==> config.mk <==
export PLATFORM = ihp-sg13g2
export DESIGN_NAME = id_ex_operand_stage
export DESIGN_NICKNAME = d
export VERILOG_FILES = /design/src/rtl/id_ex_operand_stage.sv
export SDC_FILE = /design/constraint.sdc
export NUM_CORES = 1
export LEC_CHECK = 0
export BUFFER_PORTS_ARGS = -buffer_cell sg13g2_buf_2
export CORE_MARGIN = 25
export CORE_UTILIZATION = 49
export CTS_CLUSTER_SIZE = 8
export DETAILED_ROUTE_END_ITERATION = 10
export PLACE_DENSITY = 0.79
export SYNTH_ARGS = -nofsm -noshare
export SYNTH_HDL_FRONTEND = slang
export SYNTH_SLANG_ARGS = --single-unit
==> constraint.sdc <==
create_clock -name clk -period 1.6 [get_ports clk]
set_input_delay 0.24 -clock clk [delete_from_list [all_inputs] [get_ports clk]]
set_output_delay 0.24 -clock clk [all_outputs]
set_load 0.02 [all_outputs]
==> src/rtl/id_ex_operand_stage.sv <==
`default_nettype none
// ============================================================================
// Module   : id_ex_operand_stage
// Brief    : ID/EX pipeline register with EX-stage operand forwarding and
//            load-use hazard detection.
// Revision : 1.0 - initial release
// ============================================================================
module id_ex_operand_stage #(
    parameter int XLEN       = 64,
    parameter int REG_ADDR_W = 5
) (
    input  logic                  clk,
    input  logic                  reset,
    input  logic                  id_valid,
    input  logic [XLEN-1:0]       id_rs1_data,
    input  logic [XLEN-1:0]       id_rs2_data,
    input  logic [XLEN-1:0]       id_imm,
    input  logic [REG_ADDR_W-1:0] id_rs1,
    input  logic [REG_ADDR_W-1:0] id_rs2,
    input  logic [REG_ADDR_W-1:0] id_rd,
    input  logic [3:0]            id_alu_op,
    input  logic                  id_alu_src,
    input  logic [4:0]            id_ctrl,
    input  logic                  stall,
    input  logic                  flush,
    input  logic                  exmem_reg_write,
    input  logic [REG_ADDR_W-1:0] exmem_rd,
    input  logic [XLEN-1:0]       exmem_result,
    input  logic                  memwb_reg_write,
    input  logic [REG_ADDR_W-1:0] memwb_rd,
    input  logic [XLEN-1:0]       memwb_result,
    output logic                  ex_valid,
    output logic [XLEN-1:0]       mux_1_out_alu_in,
    output logic [XLEN-1:0]       mux_ex_out_alu_in,
    output logic [3:0]            ALUOp,
    output logic [XLEN-1:0]       ex_store_data,
    output logic [REG_ADDR_W-1:0] ex_rd,
    output logic [4:0]            ex_ctrl,
    output logic                  load_use_stall
);

    // id_ctrl = {branch, mem_to_reg, mem_write, mem_read, reg_write}
    localparam int C_MEM_READ_BIT = 1;

    logic                  r_valid;
    logic [XLEN-1:0]       r_rs1_data;
    logic [XLEN-1:0]       r_rs2_data;
    logic [XLEN-1:0]       r_imm;
    logic [REG_ADDR_W-1:0] r_rs1;
    logic [REG_ADDR_W-1:0] r_rs2;
    logic [REG_ADDR_W-1:0] r_rd;
    logic [3:0]            r_alu_op;
    logic                  r_alu_src;
    logic [4:0]            r_ctrl;

    logic [XLEN-1:0]       w_fwd_rs1;
    logic [XLEN-1:0]       w_fwd_rs2;

    // Flush zeroes the data fields too, so a bubble is fully inert.
    always_ff @(posedge clk) begin
        if (reset || flush) begin
            r_valid    <= 1'b0;
            r_rs1_data <= '0;
            r_rs2_data <= '0;
            r_imm      <= '0;
            r_rs1      <= '0;
            r_rs2      <= '0;
            r_rd       <= '0;
            r_alu_op   <= '0;
            r_alu_src  <= 1'b0;
            r_ctrl     <= '0;
        end else if (!stall) begin
            r_valid    <= id_valid;
            r_rs1_data <= id_rs1_data;
            r_rs2_data <= id_rs2_data;
            r_imm      <= id_imm;
            r_rs1      <= id_rs1;
            r_rs2      <= id_rs2;
            r_rd       <= id_rd;
            r_alu_op   <= id_alu_op;
            r_alu_src  <= id_alu_src;
            r_ctrl     <= id_ctrl;
        end
    end

    // EX/MEM has the younger result, so it wins; x0 is never forwarded.
    always_comb begin
        w_fwd_rs1 = r_rs1_data;
        if (exmem_reg_write && (exmem_rd != '0) && (exmem_rd == r_rs1))
            w_fwd_rs1 = exmem_result;
        else if (memwb_reg_write && (memwb_rd != '0) && (memwb_rd == r_rs1))
            w_fwd_rs1 = memwb_result;

        w_fwd_rs2 = r_rs2_data;
        if (exmem_reg_write && (exmem_rd != '0) && (exmem_rd == r_rs2))
            w_fwd_rs2 = exmem_result;
        else if (memwb_reg_write && (memwb_rd != '0) && (memwb_rd == r_rs2))
            w_fwd_rs2 = memwb_result;
    end

    assign ex_valid          = r_valid;
    assign mux_1_out_alu_in  = w_fwd_rs1;
    assign mux_ex_out_alu_in = r_alu_src ? r_imm : w_fwd_rs2;
    assign ex_store_data     = w_fwd_rs2;
    assign ALUOp             = r_alu_op;
    assign ex_rd             = r_rd;
    assign ex_ctrl           = r_valid ? r_ctrl : 5'd0;

    assign load_use_stall = r_valid && r_ctrl[C_MEM_READ_BIT] && (r_rd != '0)
                            && ((r_rd == id_rs1) || (r_rd == id_rs2));

endmodule
`default_nettype wire
==> run_results.csv, run 1 <==
group,metric,value,unit
pwr,p_switching,2.77,mW
global_route,antenna_found_initial,0,
clocking,path_clk_slew,0.03,ns
routing,routed_wl,92800,µm
timing,finalHoldViolCount,0,
placement,gp_congestion,0.640,
floorplanning,die_h,278,µm
timing,setup_viol,192,
logic_synthesis,synth_seq_area_share,0.421,
floorplanning,n_tap_cell,0,
setup_path,slowest_stage,"dfrbpq_2",
timing,fmax,490,MHz
placement,dpl.hpwl,73900,µm
timing,slew_headroom,0.878,
timing,setup_ws,-0.440,ns
finish,area.sequential,0.0107,mm²
logic_synthesis,ys.flop_type,"dfrbpq_1",
timing,worstMarginPinSlew,0.307,ns
floorplanning,die_area,0.0770,mm²
timing,fin_crit,2.04,ns
timing,drv_fanout,0,
placement,place_area,0.0336,mm²
clocking,cts.sinks,218,
finish,multi_input_area,0.0127,mm²
timing,slew_viol_final,0,
setup_path,required,1.36,ns
routing,wl_metal4,7970,µm
routing,wirelength_metal2,44900,µm
routing,drtIter0Drc,1355,
pwr,combinationalPowerShare,0.148,
pwr,p_int,11.4,mW
clocking,cts.path.max_buffers,3,
routing,routed.top_layer,"Metal5",
logic_synthesis,yosysWarnings,1,
finish,diodes,0,
logic_synthesis,synth_area_leaders,"dfrbpq_1, a21oi_1, mux2_1",
logic_synthesis,ys_types,27,
pwr,p_leak,1120,nW
setup_path,cp_data_arrival_time,1.80,ns
routing,via_count,16700,
setup_path,start_kind,"register",
pwr,pwr-share-clk,0.314,
setup_path,critPathCaptureType,"output pin",
routing,viasPerCell,6.06,
pwr,worst_ir_drop_vdd,0.0113,V
clocking,cts_htree_levels,2,
clocking,cts-root-buf,"buf_8",
floorplanning,start_util,0.501,
logic_synthesis,ys_ff_latch,218,
floorplanning,core_area,0.0506,mm²
floorplanning,die_w,278,µm
global_route,track_usage,0.145,
routing,antenna_left,0,
logic_synthesis,synth_cells,1742,
clocking,ctsHoldBuffers,0,
floorplanning,fp-row-count,59,
timing,min_period_over_period,1.27,
finish,drive_gt1_frac,0.312,
clocking,cts_tree,"done",
global_route,grt_first_pass_wirelength,126000,µm
outcome,status,"complete, but fails checks",
finish,design_area,0.0385,mm²
setup_path,startpoint,"r_rs2[1]",
setup_path,reg2reg_from,"r_alu_src",
pwr,power_density,369,mW/mm²
setup_path,crit_chain,"xor2_1 -> nor4_2 -> buf_8 -> and2_2 -> buf_8 -> buf_2 -> buf_8 -> a221oi_1 -> buf_2 -> o21ai_1 -> buf_2",
setup_path,critical_path_class,"reg -> out",
job,max_cap_viol_count,0,
routing,wl_metal3,39400,µm
finish,fin_util,0.761,
logic_synthesis,yosysTopAreaCellShare,0.421,
finish,final_nets,3113,
global_route,grt_start_max_net_pins,9,
timing,finClkSkew,0,ns
setup_path,path_max_fanout,7,
routing,route.detailed.wl_per_inst,33.8,µm
logic_synthesis,post-synth-top-count-cell,"a21oi_1",
min_path,hp-start,"id_ctrl[1]",
min_path,worstHoldPathType,"in -> reg",
global_route,grt_pass1_vias,16000,
routing,first_pass_iters,8,
floorplanning,ios,570,
clocking,clkLatencyLatePin,0.30,ns
clocking,numCtsBuffers,33,
logic_synthesis,syn_avg_cell_area,14.6,µm²
finish,layoutNonFillerInstCount,2750,
logic_synthesis,synthTopCellsByCount,"a21oi_1, nand2_1, dfrbpq_1, nand2b_1, mux2_1",
finish,area_growth,51.9,%
logic_synthesis,synth_top_area_cell,"dfrbpq_1",
placement,placed_cells_incl_taps,2668,
timing,holdWs,0.114,ns
pwr,seqPwrFrac,0.538,
outcome,violations,"negative setup slack",
global_route,grt-ovfl-total,0,
logic_synthesis,syn_area,0.0254,mm²
pwr,switching_share,0.195,
setup_path,crit_path_max_incr_delay,0.20,ns
timing,rsz0062_at_grt,"true",
routing,route.detailed.drc,0,
placement,portBuffers,569,
finish,fill_cells,2109,
stage by stage:
stage	TNS, ns	setup WS, ns	power, mW
floorplan	0	0.0916	8.55
global placement	-48.18	-0.335	9.41
detailed placement	-52.06	-0.413	9.44
CTS	-59.32	-0.388	14.0
global route	-82.09	-0.537	14.6
finish	-58.55	-0.440	14.2
critical path: cells and delay by family (launching register included):
kind / cells / cell delay [ns]
buf+inv: 6 / 0.63
compound gates: 2 / 0.21
simple gates: 2 / 0.31
flops: 1 / 0.20
xor+xnor: 1 / 0.14
kinds of logic after synthesis:
group                     synth area share
and+or+nand+nor                      0.173
muxes                               0.0958
xor gates and xnor gates            0.0160
AOI/OAI and AO/OA                    0.204
buffers and inverters               0.0897
other                             0.000286
DFF                                  0.421
power by group through the flow:
stage | sequential [mW] | clock [mW] | combinational (mW)
CTS | 7.65 | 4.48 | 1.90
global placement | 7.70 | 0 | 1.70
detailed placement | 7.71 | 0 | 1.74
global route | 7.66 | 4.66 | 2.23
floorplan | 7.68 | 0 | 0.867
finish | 7.65 | 4.46 | 2.10
cell usage in the layout (no fill, tap or decap):
cell type	instances
a21o_1	6
a21oi_1	280
a21oi_2	55
a221oi_1	60
a22oi_1	12
and2_1	5
and2_2	2
and4_2	1
buf_1	170
buf_16	73
buf_2	577
buf_4	17
buf_8	118
dfrbpq_1	210
dfrbpq_2	8
inv_1	132
mux2_1	134
nand2_1	287
nand2_2	1
nand2b_1	218
nand3_1	3
nand4_1	1
nor3_1	2
nor4_1	6
nor4_2	5
o21ai_1	117
or2_1	3
or4_1	1
tiehi	218
xnor2_1	11
xor2_1	17
per-layer routing:
layer   GRT usage  vias to the layer above
Metal5    0.00156                        -
Metal1          -                     7835
Metal4     0.0132                       43
Metal2      0.350                     7759
Metal3      0.228                     1032
registers in the layout, summed over array words and instances, names as in the netlist, 4 cells and up:
signal / flops
ex_rd: 5
r_ctrl: 5
r_rs2_data: 64
r_rs1: 5
r_rs2: 5
ALUOp: 4
r_imm: 64
r_rs1_data: 64
cell type report:
| type | count | area share |
|---|---|---|
| Multi-Input combinational cell | 1227 | 0.331 |
| Timing Repair Buffer | 921 | 0.295 |
| Sequential cell | 218 | 0.277 |
| Tie cell | 218 | 0.0410 |
| Clock buffer | 34 | 0.0372 |
| Inverter | 132 | 0.0186 |
worst paths after layout:
kind	endpoint	slack [ns]	cells after the start
worst min register to register	r_rs2_data[2]	0.30	2
worst min-delay path	r_ctrl[1]	0.11	3
worst max-delay path	mux_ex_out_alu_in[35]	-0.44	11
worst max register to register	r_alu_src	0.67	4
repair_timing:
action | in CTS | in global routing
resized for setup | 184 | 142
pin swaps | 120 | 64
setup endpoints to repair | 192 | 192
setup buffers | 29 | 28
endpoints found under the hold margin | 0 | 0
(Power assumes the default switching activity.)
==> run 2: changes to the inputs <==
--- a/config.mk
+++ b/config.mk
@@ -5,6 +5,7 @@
 export SDC_FILE = /design/constraint.sdc
 export NUM_CORES = 1
 export LEC_CHECK = 0
+export ABC_AREA = 1
 export BUFFER_PORTS_ARGS = -buffer_cell sg13g2_buf_2
 export CORE_MARGIN = 25
 export CORE_UTILIZATION = 49
==> run_results.csv, run 2 <==
group,metric,value,unit
finish,area_growth,49.8,%
global_route,grt_first_pass_wirelength,122000,µm
pwr,switching_share,0.199,
clocking,cts_tree,"done",
clocking,path_clk_slew,0.03,ns
finish,final_nets,3296,
timing,min_period_over_period,1.19,
global_route,grt_start_max_net_pins,9,
floorplanning,core_area,0.0506,mm²
floorplanning,n_tap_cell,0,
finish,mostFrequentLayoutCell,"buf_2",
finish,drive_gt1_frac,0.326,
timing,finClkSkew,0,ns
routing,routed_wl,87700,µm
min_path,hp-start,"id_imm[29]",
setup_path,required,1.36,ns
routing,drtIter0Drc,1122,
timing,fmax,526,MHz
logic_synthesis,syn_avg_cell_area,13.2,µm²
global_route,antenna_found_initial,0,
finish,final_cell_mix,"buf_2, inv_1, nand2_1",
job,max_cap_viol_count,0,
finish,diodes,0,
finish,fin_util,0.751,
pwr,power_density,376,mW/mm²
pwr,combinationalPowerShare,0.147,
logic_synthesis,post-synth-top-count-cell,"inv_1",
clocking,clkLatencyLatePin,0.30,ns
setup_path,reg2reg_from,"r_alu_src",
timing,setup_viol,192,
setup_path,critPathCaptureType,"output pin",
setup_path,reg2reg_depth,4,
logic_synthesis,syn_area,0.0254,mm²
logic_synthesis,ys.flop_type,"dfrbpq_1",
clocking,cts.sinks,218,
logic_synthesis,synth_cells,1930,
floorplanning,fp-row-count,59,
routing,viasPerCell,5.70,
min_path,worstHoldPathType,"in -> reg",
finish,reg_top3,"r_imm x64, r_rs1_data x64, r_rs2_data x64",
pwr,seqPwrFrac,0.542,
routing,route.detailed.wl_per_inst,29.9,µm
logic_synthesis,synth_seq_area_share,0.421,
floorplanning,start_util,0.502,
floorplanning,die_h,278,µm
min_path,hold_depth,3,
outcome,violations,"negative setup slack",
routing,first_pass_iters,5,
floorplanning,die_w,278,µm
placement,portBuffers,569,
pwr,p_leak,1140,nW
finish,fill_cells,2207,
global_route,track_usage,0.139,
logic_synthesis,yosysWarnings,1,
clocking,cts_htree_levels,2,
logic_synthesis,synthTopCellsByCount,"inv_1, nand2_1, a21oi_1, o21ai_1, dfrbpq_1",
timing,rsz0062_at_grt,"true",
global_route,grt_pass1_vias,16400,
finish,multi_input_area,0.0117,mm²
outcome,status,"complete, but fails checks",
setup_path,path_max_fanout,7,
logic_synthesis,yosysTopAreaCellShare,0.421,
floorplanning,die_area,0.0771,mm²
logic_synthesis,synth_top_area_cell,"dfrbpq_1",
timing,finalHoldViolCount,0,
floorplanning,ios,570,
clocking,cts.path.max_buffers,3,
setup_path,critical_path_class,"reg -> out",
min_path,min_to,"r_imm[29]",
clocking,numCtsBuffers,33,
logic_synthesis,ys_ff_latch,218,
timing,slew_viol_final,0,
setup_path,start_kind,"register",
placement,gp_congestion,0.648,
routing,via_count,16700,
pwr,power.total,14.3,mW
timing,worstMarginPinSlew,0.304,ns
pwr,pwr-share-clk,0.311,
routing,wl_metal3,40800,µm
clocking,cts-root-buf,"buf_8",
logic_synthesis,synth_area_leaders,"dfrbpq_1, a21oi_1, o21ai_1",
routing,antenna_left,0,
global_route,grt-ovfl-total,0,
logic_synthesis,ys_types,29,
timing,slew_headroom,0.879,
routing,route.detailed.drc,0,
pwr,p_switching,2.84,mW
routing,wirelength_metal2,41400,µm
placement,dpl.hpwl,70500,µm
timing,holdWs,0.105,ns
setup_path,r2r_end,"r_alu_src",
pwr,p_int,11.5,mW
placement,place_ws,-0.157,ns
setup_path,r2r_slack,0.69,ns
setup_path,startpoint,"r_rs2[0]",
routing,wl_metal4,5110,µm
timing,fin_crit,1.90,ns
finish,area.sequential,0.0107,mm²
timing,drv_fanout,0,
setup_path,cp_data_arrival_time,1.66,ns
pwr,worst_ir_drop_vdd,0.00787,V
timing,setup_ws,-0.302,ns
## run 2: cell type report
cell class,instances,share of cell area
clock buffers,34,0.0377
tie cells,218,0.0416
multi-input cells,1268,0.307
repair buffers,903,0.289
inverters,292,0.0427
flip-flops and latches,218,0.281
## run 2: per-layer routing
metal | global-route usage | up-vias | share of wire
Metal3 | 0.239 | 755 | 0.47
Metal2 | 0.319 | 7729 | 0.47
Metal4 | 0.00679 | 25 | 0.058
Metal1 | - | 8197 | -
Metal5 | 0.00121 | - | 0.0040
## run 2: logic make-up after synthesis
group	after synthesis	synth area share
xor+xnor	26	0.0149
simple gates	735	0.244
buf+inv	443	0.134
flops	218	0.421
compound gates	507	0.186
other cells	1	0.000286
## run 2: worst max path at each step
stage | endpoint | slack [ns]
after global routing | mux_1_out_alu_in[35] | -0.43
after detailed placement | mux_ex_out_alu_in[5] | -0.16
final | mux_ex_out_alu_in[28] | -0.30
after CTS | mux_ex_out_alu_in[36] | -0.27
after global placement | mux_ex_out_alu_in[49] | -0.11
after floorplan | mux_ex_out_alu_in[13] | 0.31
## run 2: power groups by stage
stage / combinational (mW) / clock, mW / sequential [mW]
6_report: 2.11 / 4.45 / 7.75
5_1_grt: 2.26 / 4.66 / 7.77
4_1_cts: 1.97 / 4.47 / 7.75
3_5_place_dp: 1.82 / 0 / 7.81
3_3_place_gp: 1.77 / 0 / 7.80
2_1_floorplan: 0.938 / 0 / 7.77
## run 2: through the flow
stage          std cells  area [µm²]  TNS [ns]
3_3_place_gp        2855       33500     -6.01
3_5_place_dp        2859       33600    -14.36
4_1_cts             2919       37100    -38.55
6_report            2933       38000    -41.02
5_1_grt             2933       38000    -63.48
2_1_floorplan       2147       27000         0
## run 2: what timing repair did
action                     in CTS  in global routing
setup buffers                  26                 15
pin swaps                      50                 84
setup endpoints to repair     192                193
gates resized for setup       180                131
hold buffers                    0                  0
cloned                          0                  0
## run 2: critical path: stages, from the launching register on
cell and delay (ns):
dfrbpq_2 0.20, xor2_1 0.11, nor2_1 0.08, nor2b_2 0.12, buf_8 0.10, nand2_2 0.06
buf_8 0.10, buf_16 0.08, buf_8 0.07, nand2_2 0.04, nand3_1 0.12, nand3_1 0.09
nand2_1 0.06, buf_2 0.11
==> run 3: changes to the inputs <==
--- a/config.mk
+++ b/config.mk
@@ -12,6 +12,8 @@
 export CTS_CLUSTER_SIZE = 8
 export DETAILED_ROUTE_END_ITERATION = 10
 export PLACE_DENSITY = 0.79
+export RECOVER_POWER = 100
+export SKIP_LAST_GASP = 1
 export SYNTH_ARGS = -nofsm -noshare
 export SYNTH_HDL_FRONTEND = slang
 export SYNTH_SLANG_ARGS = --single-unit
==> run_results.csv, run 3 (synthesized netlist as in run 2, its figures left out) <==
group,metric,value,unit
outcome,status,"complete, but fails checks",
outcome,violations,"negative setup slack",
clocking,cts.sinks,218,
clocking,cts-root-buf,"buf_8",
placement,portBuffers,569,
pwr,power_density,379,mW/mm²
clocking,cts_htree_levels,2,
setup_path,crit_buf_inv,5,
floorplanning,core_area,0.0506,mm²
min_path,min_to,"r_rs2_data[11]",
setup_path,cpMostUsedCell,"buf_8",
setup_path,r2r_slack,0.71,ns
finish,drive_gt1_frac,0.307,
finish,final_cell_mix,"buf_2, inv_1, nand2_1",
pwr,p_int,11.4,mW
setup_path,reg2reg_from,"r_alu_src",
placement,dpl.hpwl,70500,µm
floorplanning,die_area,0.0771,mm²
global_route,grt_start_max_net_pins,9,
global_route,grt_first_pass_wirelength,122000,µm
finish,diodes,0,
setup_path,path_max_fanout,7,
routing,drtIter0Drc,1226,
finish,fin_util,0.743,
timing,setup_viol,192,
clocking,path_clk_slew,0.03,ns
min_path,worstHoldPathType,"in -> reg",
timing,slew_viol_final,0,
floorplanning,fp-row-count,59,
setup_path,crit_chain,"xor2_1 -> nor2_1 -> nor2b_2 -> buf_8 -> nand2_2 -> buf_8 -> buf_16 -> buf_8 -> nand2_2 -> nand3_1 -> nand3_1 -> nand2_1 -> buf_2",
floorplanning,die_w,278,µm
clocking,cts_tree,"done",
timing,setup_ws,-0.295,ns
timing,fin_setup_tns,-39.73,ns
placement,placed_cells_incl_taps,2859,
finish,fill_cells,2291,
clocking,numCtsBuffers,33,
placement,gp_congestion,0.648,
setup_path,crit_path_max_incr_delay,0.21,ns
routing,route.detailed.drc,0,
routing,routed_wl,87400,µm
timing,holdWs,0.104,ns
setup_path,cp_data_arrival_time,1.66,ns
clocking,cts.path.max_buffers,3,
setup_path,reg2reg_depth,4,
timing,min_period_over_period,1.18,
min_path,hold_depth,3,
global_route,grt_pass1_vias,16400,
finish,multi_input_area,0.0117,mm²
pwr,switching_share,0.199,
global_route,track_usage,0.139,
clocking,clkLatencyLatePin,0.30,ns
timing,drv_fanout,0,
pwr,combinationalPowerShare,0.143,
clocking,ctsHoldBuffers,0,
global_route,grt-ovfl-total,0,
timing,fin_crit,1.90,ns
setup_path,required,1.36,ns
floorplanning,die_h,278,µm
setup_path,critPathCaptureType,"output pin",
floorplanning,n_tap_cell,0,
routing,route.detailed.wl_per_inst,29.8,µm
routing,viasPerCell,5.71,
finish,area_growth,48.1,%
setup_path,start_kind,"register",
global_route,antenna_found_initial,0,
pwr,pwr-share-clk,0.313,
finish,mostFrequentLayoutCell,"buf_2",
timing,finalHoldViolCount,0,
timing,worstMarginPinSlew,0.356,ns
routing,first_pass_iters,5,
setup_path,slowest_stage,"dfrbpq_2",
timing,rsz0062_at_grt,"true",
routing,via_count,16700,
timing,finClkSkew,0,ns
finish,area.sequential,0.0107,mm²
finish,final_nets,3295,
finish,layoutNonFillerInstCount,2932,
pwr,worst_ir_drop_vdd,0.0113,V
job,max_cap_viol_count,0,
placement,place_ws,-0.157,ns
pwr,p_switching,2.84,mW
pwr,p_leak,1140,nW
min_path,hp-start,"id_rs2_data[11]",
timing,slew_headroom,0.858,
floorplanning,ios,570,
routing,antenna_left,0,
timing,fmax,528,MHz
setup_path,cp_top_family,"simple AND/OR/NAND/NOR gates",
finish,reg_top3,"r_imm x64, r_rs1_data x64, r_rs2_data x64",
floorplanning,start_util,0.502,
setup_path,r2r_end,"r_alu_src",
setup_path,critical_path_class,"reg -> out",
pwr,seqPwrFrac,0.544,
run 3: cell types whose count changed in the layout (fill, tap and decap cells not counted), moves of 2 or more:
cell | before | now
nor2_2 | 30 | 25
buf_8 | 104 | 83
nand2_2 | 82 | 80
buf_4 | 18 | 14
nand2_1 | 249 | 251
buf_1 | 173 | 218
buf_2 | 569 | 546
nor2_1 | 39 | 44
run 3: per-layer routing:
metal	track usage	wire, µm
Metal2	0.318	41100
Metal3	0.239	40900
Metal4	0.00629	5140
Metal5	0.000849	364
run 3: timing repair:
item                                    in CTS  in global routing
setup buffers                               26                 14
endpoints found under the setup margin     192                193
gates resized for setup                    171                124
pin swaps                                   50                 85
run 3: cell type report:
class / instances / area share
Inverter: 292 / 0.0432
Tie cell: 218 / 0.0421
Multi-Input combinational cell: 1268 / 0.310
Sequential cell: 218 / 0.284
Clock buffer: 34 / 0.0381
Timing Repair Buffer: 902 / 0.282
run 3: tightest hold or removal path, cell delays in order:
cell and delay, ns:
buf_2 0.06, inv_1 0.03, a21oi_1 0.05
run 3: worst max path at each step:
stage | start | depth (start not counted) | endpoint
final | r_rs2[0] | 13 | mux_ex_out_alu_in[28]
after global routing | r_rs1[0] | 10 | mux_1_out_alu_in[38]
after CTS | r_rs2[2] | 13 | mux_ex_out_alu_in[36]
after detailed placement | memwb_rd[1] | 13 | mux_ex_out_alu_in[5]
after global placement | memwb_rd[0] | 11 | mux_ex_out_alu_in[49]
after floorplan | memwb_rd[0] | 10 | mux_ex_out_alu_in[13]
run 3: power by group through the flow:
stage          clock [mW]  combinational (mW)  sequential, mW
2_1_floorplan           0               0.938            7.77
3_3_place_gp            0                1.77            7.80
3_5_place_dp            0                1.82            7.81
4_1_cts              4.47                1.95            7.75
5_1_grt              4.66                2.19            7.77
6_report             4.46                2.04            7.75
run 3: metrics by stage:
step | power [mW] | cell area [µm²]
5_1_grt | 14.6 | 37600
6_report | 14.3 | 37600
3_5_place_dp | 9.62 | 33600
2_1_floorplan | 8.71 | 27000
4_1_cts | 14.2 | 37000
3_3_place_gp | 9.58 | 33500
